==> config.mk <==
export PLATFORM = asap7
export DESIGN_NAME = cell_pos_reader
export DESIGN_NICKNAME = d
export VERILOG_FILES = /design/src/rtl/cell_pos_reader.sv
export SDC_FILE = /design/constraint.sdc
export NUM_CORES = 1
export LEC_CHECK = 0
export ABC_CLOCK_PERIOD_IN_PS = 450
export BUFFER_PORTS_ARGS = -buffer_cell BUFx2_ASAP7_75t_R
export CAP_MARGIN = 5
export CORE_MARGIN = 1
export CORE_UTILIZATION = 55
export CORNER = TC
export DETAILED_ROUTE_END_ITERATION = 8
export PLACE_DENSITY = 0.79
export SLEW_MARGIN = 20
export SYNTH_ARGS = -nofsm -noshare
export SYNTH_HDL_FRONTEND = slang
export SYNTH_SLANG_ARGS = --single-unit
==> constraint.sdc <==
# times in ps, capacitances in fF
create_clock -name clk -period 450 [get_ports clk]
set_clock_uncertainty 15 [all_clocks]
set_input_delay 22.5 -clock clk [delete_from_list [all_inputs] [get_ports clk]]
set_output_delay 22.5 -clock clk [all_outputs]
set_load 2 [all_outputs]
==> src/rtl/cell_pos_reader.sv <==
// Read-side controller for one cell position memory.
// On start it reads the particle count at address 0, then streams the
// {posz,posy,posx} words at addresses 1..N out over a valid/ready port.
// The memory is single-port with a fixed read latency. A small output FIFO
// absorbs consumer backpressure.
//
// Ports:
//   clk, rst_n      clock, asynchronous active-low reset
//   start           one-cycle request to stream the cell (ignored while busy)
//   busy, done      stream in progress / one-cycle completion pulse
//   particle_count  clamped count read from address 0
//   count_err       sticky: raw count exceeded PARTICLE_NUM-1 (cleared by start)
//   mem_addr/rden   registered memory read request; mem_wren is tied low
//   mem_q           memory read data, valid RD_LATENCY cycles after mem_rden
//   out_*           position word, source address, valid/ready handshake
//
// state    | meaning
// IDLE     | waiting for start
// RD_CNT   | issue the read of address 0 (particle count)
// WAIT_CNT | wait for the count word; latch it and issue address 1 if N>0
// STREAM   | issue addresses 2..N as buffer room allows
// DRAIN    | wait for in-flight reads and the FIFO to empty (also used when N=0)
// DONE     | pulse done for one cycle
module cell_pos_reader #(
    parameter int DATA_WIDTH   = 96,
    parameter int ADDR_WIDTH   = 8,
    parameter int PARTICLE_NUM = 220,
    parameter int RD_LATENCY   = 2,
    parameter int FIFO_DEPTH   = 4
) (
    input  logic                  clk,
    input  logic                  rst_n,
    input  logic                  start,
    output logic                  busy,
    output logic                  done,
    output logic [ADDR_WIDTH-1:0] particle_count,
    output logic                  count_err,
    output logic [ADDR_WIDTH-1:0] mem_addr,
    output logic                  mem_rden,
    output logic                  mem_wren,
    input  logic [DATA_WIDTH-1:0] mem_q,
    output logic [DATA_WIDTH-1:0] out_data,
    output logic [ADDR_WIDTH-1:0] out_pid,
    output logic                  out_valid,
    input  logic                  out_ready
);
    localparam int PW = (FIFO_DEPTH > 1) ? $clog2(FIFO_DEPTH) : 1;
    localparam int CW = $clog2(FIFO_DEPTH + RD_LATENCY + 2);
    localparam logic [ADDR_WIDTH-1:0] MAX_CNT = ADDR_WIDTH'(PARTICLE_NUM - 1);

    generate
        if (FIFO_DEPTH < RD_LATENCY + 1) begin : g_depth_check
            $error("cell_pos_reader: FIFO_DEPTH must be at least RD_LATENCY+1");
        end
    endgenerate

    typedef enum logic [2:0] {IDLE, RD_CNT, WAIT_CNT, STREAM, DRAIN, DONE} state_t;
    state_t state, state_nx;

    logic [ADDR_WIDTH-1:0] next_addr;
    logic [RD_LATENCY-1:0] tag_v;
    logic [ADDR_WIDTH-1:0] tag_pid [RD_LATENCY];
    logic [DATA_WIDTH-1:0] fifo_data [FIFO_DEPTH];
    logic [ADDR_WIDTH-1:0] fifo_pid  [FIFO_DEPTH];
    logic [PW-1:0]         wr_ptr, rd_ptr;
    logic [CW-1:0]         fifo_cnt, inflight, load;

    logic                  pop, push, cnt_arrive, room, cnt_over;
    logic [31:0]           raw_cnt;
    logic [ADDR_WIDTH-1:0] cnt_clamped;
    logic                  issue, latch_cnt, clr_err;
    logic [ADDR_WIDTH-1:0] issue_addr;

    assign mem_wren  = 1'b0;
    assign busy      = (state != IDLE) && (state != DONE);
    assign done      = (state == DONE);
    assign out_valid = (fifo_cnt != '0);
    assign out_data  = fifo_data[rd_ptr];
    assign out_pid   = fifo_pid[rd_ptr];

    // Reads still on their way: the one being presented to memory plus every
    // tagged pipeline stage (the last stage is pushed at the coming edge).
    always_comb begin
        inflight = CW'(mem_rden);
        for (int i = 0; i < RD_LATENCY; i++) begin
            inflight = inflight + CW'(tag_v[i]);
        end
    end

    assign pop        = out_valid && out_ready;
    assign push       = tag_v[RD_LATENCY-1] && (tag_pid[RD_LATENCY-1] != '0);
    assign cnt_arrive = tag_v[RD_LATENCY-1] && (tag_pid[RD_LATENCY-1] == '0);
    // Occupancy after this cycle's pop; crediting the pop keeps one word per
    // cycle with the consumer always ready, yet FIFO entries + reads in flight
    // never exceed FIFO_DEPTH.
    assign load = fifo_cnt + inflight - CW'(pop);
    assign room = (load < CW'(FIFO_DEPTH));

    assign raw_cnt     = mem_q[31:0];
    assign cnt_over    = (raw_cnt > 32'(PARTICLE_NUM - 1));
    assign cnt_clamped = cnt_over ? MAX_CNT : raw_cnt[ADDR_WIDTH-1:0];

    always_comb begin
        state_nx   = state;
        issue      = 1'b0;
        issue_addr = next_addr;
        latch_cnt  = 1'b0;
        clr_err    = 1'b0;
        case (state)
            IDLE: begin
                if (start) begin
                    state_nx = RD_CNT;
                    clr_err  = 1'b1;
                end
            end
            RD_CNT: begin
                issue      = 1'b1;
                issue_addr = '0;
                state_nx   = WAIT_CNT;
            end
            WAIT_CNT: begin
                if (cnt_arrive) begin
                    latch_cnt = 1'b1;
                    if (cnt_clamped == '0) begin
                        state_nx = DRAIN;
                    end else begin
                        // Issue address 1 straight from the count word so the
                        // stream starts without an idle cycle.
                        issue      = 1'b1;
                        issue_addr = ADDR_WIDTH'(1);
                        state_nx   = (cnt_clamped == ADDR_WIDTH'(1)) ? DRAIN : STREAM;
                    end
                end
            end
            STREAM: begin
                if (room) begin
                    issue = 1'b1;
                    if (next_addr == particle_count) state_nx = DRAIN;
                end
            end
            DRAIN: begin
                if ((inflight == '0) &&
                    ((fifo_cnt == '0) || ((fifo_cnt == CW'(1)) && pop))) begin
                    state_nx = DONE;
                end
            end
            DONE: begin
                state_nx = IDLE;
                if (start) begin
                    state_nx = RD_CNT;
                    clr_err  = 1'b1;
                end
            end
            default: state_nx = IDLE;
        endcase
    end

    always_ff @(posedge clk or negedge rst_n) begin
        if (!rst_n) begin
            state          <= IDLE;
            mem_rden       <= 1'b0;
            mem_addr       <= '0;
            next_addr      <= '0;
            particle_count <= '0;
            count_err      <= 1'b0;
        end else begin
            state    <= state_nx;
            mem_rden <= issue;
            if (issue) begin
                mem_addr  <= issue_addr;
                next_addr <= issue_addr + ADDR_WIDTH'(1);
            end
            if (latch_cnt) particle_count <= cnt_clamped;
            if (clr_err) begin
                count_err <= 1'b0;
            end else if (latch_cnt && cnt_over) begin
                count_err <= 1'b1;
            end
        end
    end

    always_ff @(posedge clk or negedge rst_n) begin
        if (!rst_n) begin
            tag_v <= '0;
            for (int i = 0; i < RD_LATENCY; i++) tag_pid[i] <= '0;
        end else begin
            tag_v      <= {tag_v[RD_LATENCY-2:0], mem_rden};
            tag_pid[0] <= mem_addr;
            for (int i = 1; i < RD_LATENCY; i++) tag_pid[i] <= tag_pid[i-1];
        end
    end

    always_ff @(posedge clk or negedge rst_n) begin
        if (!rst_n) begin
            wr_ptr   <= '0;
            rd_ptr   <= '0;
            fifo_cnt <= '0;
            for (int i = 0; i < FIFO_DEPTH; i++) begin
                fifo_data[i] <= '0;
                fifo_pid[i]  <= '0;
            end
        end else begin
            if (push) begin
                fifo_data[wr_ptr] <= mem_q;
                fifo_pid[wr_ptr]  <= tag_pid[RD_LATENCY-1];
                wr_ptr <= (wr_ptr == PW'(FIFO_DEPTH - 1)) ? '0 : wr_ptr + PW'(1);
            end
            if (pop) begin
                rd_ptr <= (rd_ptr == PW'(FIFO_DEPTH - 1)) ? '0 : rd_ptr + PW'(1);
            end
            fifo_cnt <= fifo_cnt + CW'(push) - CW'(pop);
        end
    end
endmodule

# Word-level counts from Yosys, hierarchy flattened
# Cells that the tools add are included.
# totals
regBits	470
latchBits	0
mem_bits_rw	0
romBits	0
wordCells	109
mem_count	0
# op_classes
add_sub_neg	9
mul	0
n_div	0
n_lt_le_gt_ge	5
eq_ne	16
shift	0
muxes	37
bitwise	2
n_reduce_logical	20
# op_table
op	count
$bwmux 384	1
$mux 96	3
$bmux 96 s2	1
$demux 96 s2	1
$mux 8	6
$bwmux 32	1
$gt 32x8->1 const B	1
$mux 3	7
$pmux 3 s6	1
$bmux 8 s2	1
$demux 8 s2	1
$logic_not 8->1	2
$pmux 8 s2	1
$mux 1	10
$ne 2x2->1 const B	5
$logic_not 3->1	3
$add 8x1->8 const B	1
$eq 8x1->1 const B	1
$eq 8x8->1	1
$logic_and 1x1->1	8
$reduce_bool 8->1	1
$eq 3x1->1 const B	2
$eq 3x2->1 const B	2
$eq 3x3->1 const B	2
19 further kinds	26

# Longest topological paths before layout
# Gate-level depths: netlist (run 1).
# depth
depth_word	7
ltp_mapped	10
depth_no_buf	8

# Least setup slack after synthesis (run 1)
# OpenSTA, ideal clock, no wires.
# synth_timing
path_type	register to register
from	reg tag_v[1]
to	reg next_addr[3]
t_arrival_ps	431.7
required_time_ps	415.2
path_slack_ps	-16.6
stages_incl_launch_ff	10
path_buffers	1
period_less_slack_ps	466.6
path_cell_list	DFFASRHQNx1 INVx1 FAx1 OR4x1 OA211x2 OA221x2 BUFx6f OR5x1 NAND2x1 AND3x2
# synth_via
elab_chain_len	6
# synth_rtl
element	line_no	text
start, declared	61	logic [RD_LATENCY-1:0] tag_v;
start signal, assigned	187	tag_v <= {tag_v[RD_LATENCY-2:0], mem_rden};
$add 2x1->3	86	inflight = inflight + CW'(tag_v[i]);
$add 3x3->3	96	assign load = fifo_cnt + inflight - CW'(pop);
$sub 3x1->3	96	
$lt 3x3->1	97	assign room = (load < CW'(FIFO_DEPTH));
$mux 1	136	if (room) begin
$pmux 1 s3	109	case (state)
end signal, assigned	171	next_addr <= issue_addr + ADDR_WIDTH'(1);
end, declared	60	logic [ADDR_WIDTH-1:0] next_addr;
# Parallel ways exist; a longest one is shown, timed or not.
# A chain may end at the register's enable or synchronous reset.

# Worst setup path after layout (run 1)
# layout_timing
from	reg rd_ptr[0]
to	out out_data[70]
# layout_via
elab_chain_len	4
# layout_rtl
element	line_no	text
start, declared	65	logic [PW-1:0] wr_ptr, rd_ptr;
start signal, assigned	209	rd_ptr <= (rd_ptr == PW'(FIFO_DEPTH - 1)) ? '0 : rd_ptr + PW'(1);
$not 2->3 (implied by the code)	78	assign out_data = fifo_data[rd_ptr];
$bmux 96 s2	78	
$mux 96 (implied by the code) (2 in a row)	78	
end, declared	42	output logic [DATA_WIDTH-1:0] out_data,
# Every way passes these cells. The select of a mux whose other input is x is not followed.

==> results of run 1 <==
[path summary, 6_finish.rpt]
path                                 start        endpoint  slack [ps]  cells after the start
worst max-delay path             rd_ptr[0]    out_data[70]           6                      5
max in group asynchronous            rst_n  fifo_data[160]         331                      7
worst min register to register  tag_pid[9]      tag_pid[1]          26                      1
worst min-delay path             mem_q[81]  fifo_data[273]           4                      6
min in group asynchronous            rst_n  fifo_data[129]          12                      6
worst max register to register  tag_pid[5]  fifo_data[270]          14                      8
[cell families after synthesis]
| group | count (synthesis) |
|---|---|
| fa+ha+maj | 2 |
| xor+xnor | 17 |
| buf+inv | 416 |
| simple gates | 705 |
| compound gates | 776 |
| flops | 470 |
| other cells | 2 |
[layout by cell type, fill, tap and decap left out, drive strengths merged, types with 22 or more instances in the layout]
cell type / synthesis / final
DFFASRHQN: 470 / 470
NAND2: 124 / 124
TIEHI: 1 / 470
AND2: 212 / 212
AOI21: 26 / 26
NOR2: 293 / 293
AO21: 586 / 586
INV: 246 / 253
AND3: 22 / 22
BUF: 170 / 859
OA211: 112 / 112
[stage by stage]
step | total power, W | instance area [sq um]
2_1_floorplan | 0.00526 | 362
3_3_place_gp | 0.00585 | 377
3_5_place_dp | 0.00591 | 377
4_1_cts | 0.00704 | 428
5_1_grt | 0.00733 | 429
6_report | 0.00709 | 429
[routing by layer]
layer | part of all wire (%) | vias to the layer above | GRT usage (%)
M5 | 2.1 | 0 | 1.74
M6 | 0 | 0 | 0
M4 | 14 | 177 | 2.60
M1 | - | 9576 | -
M3 | 52 | 2253 | 28.6
M7 | 0 | - | 0
M2 | 31 | 14200 | 30.8
[critical path: cells and delay by family, from the launching register on]
kind	cells	cell delay, ps
buffers and inverters	3	104
DFF	1	75
AOI/OAI and AO/OA	2	84
[report_power, final]
part / total, W / internal [W] / leakage, nW / switching [W]
Sequential: 0.00236 / 0.00199 / 78.9 / 0.000364
Clock: 0.000917 / 0.000482 / 16.6 / 0.000435
Combinational: 0.00382 / 0.00198 / 191 / 0.00184
[flip-flops by register name, summed over array words and instances (netlist names), 3 cells and up]
| name | cells |
|---|---|
| fifo_data | 384 |
| fifo_cnt | 3 |
| tag_pid | 16 |
| next_addr | 8 |
| mem_addr | 8 |
| particle_count | 8 |
| state | 3 |
| fifo_pid | 32 |
[cell type report]
class,instances,area share (%)
sequential,470,41.6
multi-input combinational,1500,32.5
timing repair buffer,819,14.8
tie,471,4.81
inverter,246,2.52
clock buffer,40,2.39
tap,182,1.24
clock inverter,8,0.218
[timing repair]
item	in CTS	in global routing
hold endpoints to repair	699	6
endpoints found under the setup margin	0	10
hold buffers	543	3
==> run summary, run 1 <==
The first global-routing pass estimated 12.7 mm of wire. The final worst-path setup slack is 6.32 ps. The worst setup path is of the register to output pin kind. The area of the mapped netlist is 341 sq um. The clock-pin slew on the worst setup and hold paths is 20 ps.

The tree is rooted in a BUFx8. The area taken by multi-input logic gates came out at 139 sq um. The clock tree from TritonCTS is built. The first-iteration detailed-routing DRC count is 765.

The total number of clock tree sinks is 470. Among all stages on the critical path, the largest delay is contributed by DFFASRHQNx1. The overall die area is 724 sq um. The number of buffers added for setup after CTS came out at 0. The min-delay analysis places its worst path in the category input pin to register.

The most numerous cell type found on the critical path is BUFx24. The layout has 2721 filler cells. The maximum clock frequency is 2250 MHz. The total negative slack came out at 0 ps. Buffers inserted during clock tree synthesis total 26. The final core utilization is 70.2%. Yosys attributes the largest share of cell area to DFFASRHQNx1 52%, AO21x1 15%, NOR2x1 7.5%. Ranked by instance count, the synthesized netlist is headed by 586 x AO21x1, 470 x DFFASRHQNx1, 293 x NOR2x1, 246 x INVx1, 212 x AND2x2.

The warning count from the yosys run came out at 1. Summing the areas of all and, or, nand and nor instances in the mapped netlist gives 18.2% of the synthesized area. The run finished with clean final reports. STA classifies the critical path startpoint as a register. The die is 26.9 microns tall. The tool flagged a number of max-cap violations equal to 0. The longest clock path from root to sink contains 3 buffers. For this design the static power due to leakage is 286 nW.

The setup violation total in the final timing report came out at 0. In the synthesized netlist the async set-or-reset flop fraction comes to 100%. The required time of the critical path came out at 413 ps. The placeable core area came out at 610 sq um.

The library cell with the largest summed area after synthesis is DFFASRHQNx1. The aggregate global routing overflow is 0. The number of port buffers is 224. Setup repair after global routing left no endpoint under its margin.

The net count of the finished layout is 3636. The final wirelength came out at 8.03 mm. The routed length on M3 came out at 4.21 mm. The number of detailed-routing iterations run before antenna repair is 6. The later pin in the worst-skew pair is clocked with a latency of 99 ps. Hold timing on the final database bottoms out at a slack of 4.17 ps. The pin count of the biggest net entering global routing is 147. The detail-routed net length per standard cell came out at 2.15 microns. The area overhead of the layout relative to synthesis came out at 25.7%.

The most frequent cell after synthesis is AO21x1. Summing over every cut layer, the via total after detailed routing is 26200. The count of nets left with antenna violations once routing finished came out at 0.

The mean number of vias per cell came out at 7.02. The final antenna diode count came out at 0. The number of global-route vias before repair is 24900. The post-route non-filler standard cell count is 3736.

The M2 layer wirelength in the final routing is 2.52 mm. The worst setup path is captured at an output pin. The estimated wirelength of the detail-placed design came out at 4.49 mm.

In the final layout, flip-flops and latches occupy 178 sq um. A synthesized cell averages 0.143 sq um. The worst slew margin relative to its limit came out at 44.5%. The last weighted congestion value of the routability-driven placer is 0.573.

The register area share after synthesis is 52.3%. The M4 wire length is 1.14 mm. The number of placement rows came out at 91. For the pin with the worst max-slew slack, the measured transition is 178 ps.

The compound-cell area share of the yosys netlist is 21.7%. During I/O placement, the number of pins put on the boundary was 226. Walking the worst path, the cells encountered are BUFx24, BUFx24, OA211x2, AO21x1, BUFx2. The synthesized netlist devotes 0.800% of its cell area to XOR and XNOR gates. The unique cell type count in the Yosys netlist is 37. After detailed routing, the number of remaining DRC violations is 0. The total placed cells including tap cells came out at 3141.

VDD sags by at most 0.00648 V. The share of post-route cells with drive strength above 1 came out at 35.4%. The effective utilization at floorplan is 55.9%. The maximum fanout along the worst path is 122. Synthesis handed over a netlist of 2388 instances. The flop and latch count out of synthesis came out at 470.

The most used flip-flop cell after synthesis is DFFASRHQNx1. The number of levels in the clock H-tree came out at 1. The hold violation total from the final report came out at 0. The power density over cell area came out at 16600 nW/um^2. The top-area cell type share of the netlist area came out at 52.3%. The adder-cell area share of the yosys netlist came out at 0.120%. The width of the die came out at 26.9 microns. The overall fraction of global-route tracks in use came out at 13.1%. At the worst endpoint, the arrival time is 406 ps. The pre-CTS worst setup slack came out at 22.1 ps. The number of slew-limit violations in the final report came out at 0. Of the available clock period, the critical path in the final layout requires 98.6%. The highest cell delay on the worst timing path came out at 75 ps. The worst path in the final design needs a cycle of 444 ps, including I/O delays and setup. After synthesis, the largest family of logic cells by area is compound AO/OA/AOI/OAI gates.
Note: power is estimated with default switching activity, not from simulation.
==> inputs of run 2 (changes only) <==
--- a/config.mk
+++ b/config.mk
@@ -5,7 +5,7 @@
 export SDC_FILE = /design/constraint.sdc
 export NUM_CORES = 1
 export LEC_CHECK = 0
-export ABC_CLOCK_PERIOD_IN_PS = 450
+export ABC_CLOCK_PERIOD_IN_PS = 397
 export BUFFER_PORTS_ARGS = -buffer_cell BUFx2_ASAP7_75t_R
 export CAP_MARGIN = 5
 export CORE_MARGIN = 1
==> constraint.sdc (replaced) <==
# times in ps, capacitances in fF
create_clock -name clk -period 397 [get_ports clk]
set_clock_uncertainty 15 [all_clocks]
set_input_delay 19.85 -clock clk [delete_from_list [all_inputs] [get_ports clk]]
set_output_delay 19.85 -clock clk [all_outputs]
set_load 2 [all_outputs]
==> run summary, run 2 (same netlist as run 1, synthesis figures left out) <==
The run finished, with violations left. The checks that failed: negative setup slack. The first-pass GRT wire length is 12.6 mm (-0.62%).

The mean number of vias per cell came out at 6.98 (-0.49%). The number of design rule violations left after detail routing came out at 0 (unchanged). The total number of clock tree sinks came out at 470 (unchanged). The power density over cell area is 19000 nW/um^2 (+15%). The aggregate global routing overflow came out at 0 (unchanged). The estimated wirelength of the detail-placed design came out at 4.53 mm (+0.73%). Static timing analysis puts the maximum clock frequency at 2340 MHz. TritonCTS built the clock tree. Signal routing reaches up to M5. The overall fraction of global-route tracks in use is 13.1% (-0.026 points). The overall die area is 724 sq um (unchanged). The remaining antenna violation count after routing is 0 (unchanged). The worst slew margin relative to its limit is 20.4% (-24 points). The detail-routed net length per standard cell came out at 2.21 microns (+2.8%).

The number of fillers in the final layout came out at 2732 (+0.40%). The minimum clock period came out at 427 ps. The length in cells of the worst reg-to-reg path came out at 8 (unchanged). The routed length on M3 is 4.31 mm (+2.4%).

The M2 layer wirelength in the final routing is 2.66 mm (+5.6%). The share of post-route cells with drive strength above 1 is 36.8% (+1.5 points). The effective utilization at floorplan is 55.9% (unchanged). The die extent in y is 26.9 microns (unchanged). In this run the worst setup path begins at tag_pid[7]. Setup repair after global routing could not meet its margin everywhere. The worst register-to-register path ends at fifo_data[261].

The total negative slack is -660 ps (-660 ps). The number of detailed-routing iterations run before antenna repair is 4 (-2). The hold violation total from the final report is 0 (unchanged). Leaving out fill and tap cells, the most frequent cells in the layout are 763 x BUFx2, 586 x AO21x1, 470 x DFFASRHQNx1, 470 x TIEHIx1, 292 x NOR2x1. The path with the worst hold slack has its endpoint at fifo_data[311]. The buffer levels on the longest clock path is 3 (unchanged). The worst reg-to-reg setup slack is -30 ps (-45 ps). fifo_data holds more flip-flops than any other register. The final core utilization came out at 72.1% (+1.8 points). The leakage component of the power came out at 303 nW (+5.9%). The pin count of the biggest net entering global routing came out at 107 (-27%). The number of placement rows came to 91 (unchanged). In the final layout, the registers with the most flip-flops are fifo_data (384), fifo_pid (32), tag_pid (16).

The worst setup path is captured at a register. The final wirelength came to 8.42 mm (+4.8%). The cell sitting at the root of the clock tree is a BUFx8.

The area overhead of the layout relative to synthesis came out at 29.0%. The number of ports placed on the die boundary is 226 (unchanged). The width of the die came to 26.9 microns (unchanged). The final worst-path setup slack came to -30.1 ps (-36.4 ps). The critical path in this run is classified as register to register. The number of levels in the clock H-tree is 1 (unchanged). The transition time at the pin with the least slew margin came out at 255 ps (+77.0 ps). The reg-to-reg critical path startpoint is tag_pid[7]. The routed via count was 26600 (+1.4%). The number of slew-limit violations in the final report came out at 0 (unchanged). Dividing the final minimum period by the clock period gives 108%. The placeable core area is 610 sq um (unchanged).

The clock-pin slew on the worst setup and hold paths is 17 ps (-3 ps). The maximum fanout along the worst path is 106 (-13%). The number of maximum-capacitance constraint violations came out at 0 (unchanged). The pre-CTS worst setup slack was -25.6 ps (-47.8 ps). The type of element launching the critical path is a register. The first-iteration detailed-routing DRC count is 712 (-6.9%). The worst hold path begins at mem_q[23]. The number of buffers inserted during clock tree synthesis is 26 (unchanged). The clock latency at the later pin of the worst-skew pair was 100 ps (about the same). The number of instances on the worst hold path was 6 (unchanged). The setup violation total in the final timing report is 48 (+48). The number of flip-flops in the largest register is 384 (unchanged). The total power is 0.00837 W (+18%). The required time of the critical path came out at 458 ps (+46 ps). The final net count is 3709 (+2.0%). The final antenna diode count is 0 (unchanged).

The maximum vdd drop is 0.00754 V (+16%). The classification of the worst-slack hold path is input pin to register. The number of port buffers came out at 224 (unchanged). The last weighted congestion value of the routability-driven placer was 0.586 (+2.2%). The number of global-route vias before repair was 24800 (-0.57%). The M4 wire length is 1.25 mm (+9.9%). The arrival time at the worst endpoint was 488 ps (+82 ps). The most common cell after layout, fill and taps aside is BUFx2.
## run 2: cell types whose count changed in the layout (fill, tap and decap cells not counted), moves of 3 or more
cell,change
BUFx6f,+4
NAND2x1,-4
INVx3,+3
BUFx12f,+17
BUFx3,+46
BUFx4f,+4
NAND2x2,+4
BUFx2,-9
BUFx16f,+5
## run 2: worst max path at each step
stage	to	depth (start not counted)
after global routing	fifo_data[261]	8
after CTS	mem_addr[3]	11
final	fifo_data[261]	8
after global placement	next_addr[3]	9
after detailed placement	next_addr[3]	9
after floorplan	next_addr[3]	9
## run 2: cell type report
class / instances / area, sq um / area share [%]
Inverter: 246 / 10.9 / 2.47
Multi-Input combinational cell: 1500 / 140 / 31.7
Clock inverter: 13 / 1.39 / 0.315
Sequential cell: 470 / 178 / 40.5
Timing Repair Buffer: 891 / 74.7 / 17.0
Clock buffer: 34 / 9.20 / 2.09
Tap cell: 182 / 5.31 / 1.21
Timing Repair inverter: 1 / 0.0583 / 0.0133
Tie cell: 471 / 20.6 / 4.68
## run 2: power breakdown
group / internal [W] / leakage, nW / switching (W)
Combinational: 0.00250 / 209 / 0.00220
Clock: 0.000502 / 15.7 / 0.000506
Sequential: 0.00226 / 78.9 / 0.000394
## run 2: per-stage QoR
step | instance area, sq um | instances | hold slack [ps]
finish | 440 | 3808 | 6.06
global route | 440 | 3808 | 1.45
CTS | 432 | 3773 | 1.31
detailed placement | 379 | 3160 | 28.6
global placement | 379 | 3160 | 29.2
floorplan | 362 | 2857 | -16.3
## run 2: repair_timing
item,CTS,global route
pin swaps,12,18
endpoints found under the setup margin,113,115
endpoints found under the hold margin,705,0
cloned,0,19
setup buffers,5,17
hold buffers,561,0
## run 2: routing by layer
metal  vias to the layer above  track usage (%)
M7                           -                0
M6                           0                0
M5                           0             2.19
M4                         194             2.62
M3                        2313             28.4
M2                       14400             30.6
M1                        9721                -
## run 2: worst max-delay path, stage by stage, from the launching register on
cell,delay (ps)
DFFASRHQNx1,61
AND4x1,44
AO21x1,47
NOR2x1,26
AND2x2,34
BUFx24,35
NOR2x1,27
AO21x1,22
BUFx2,19
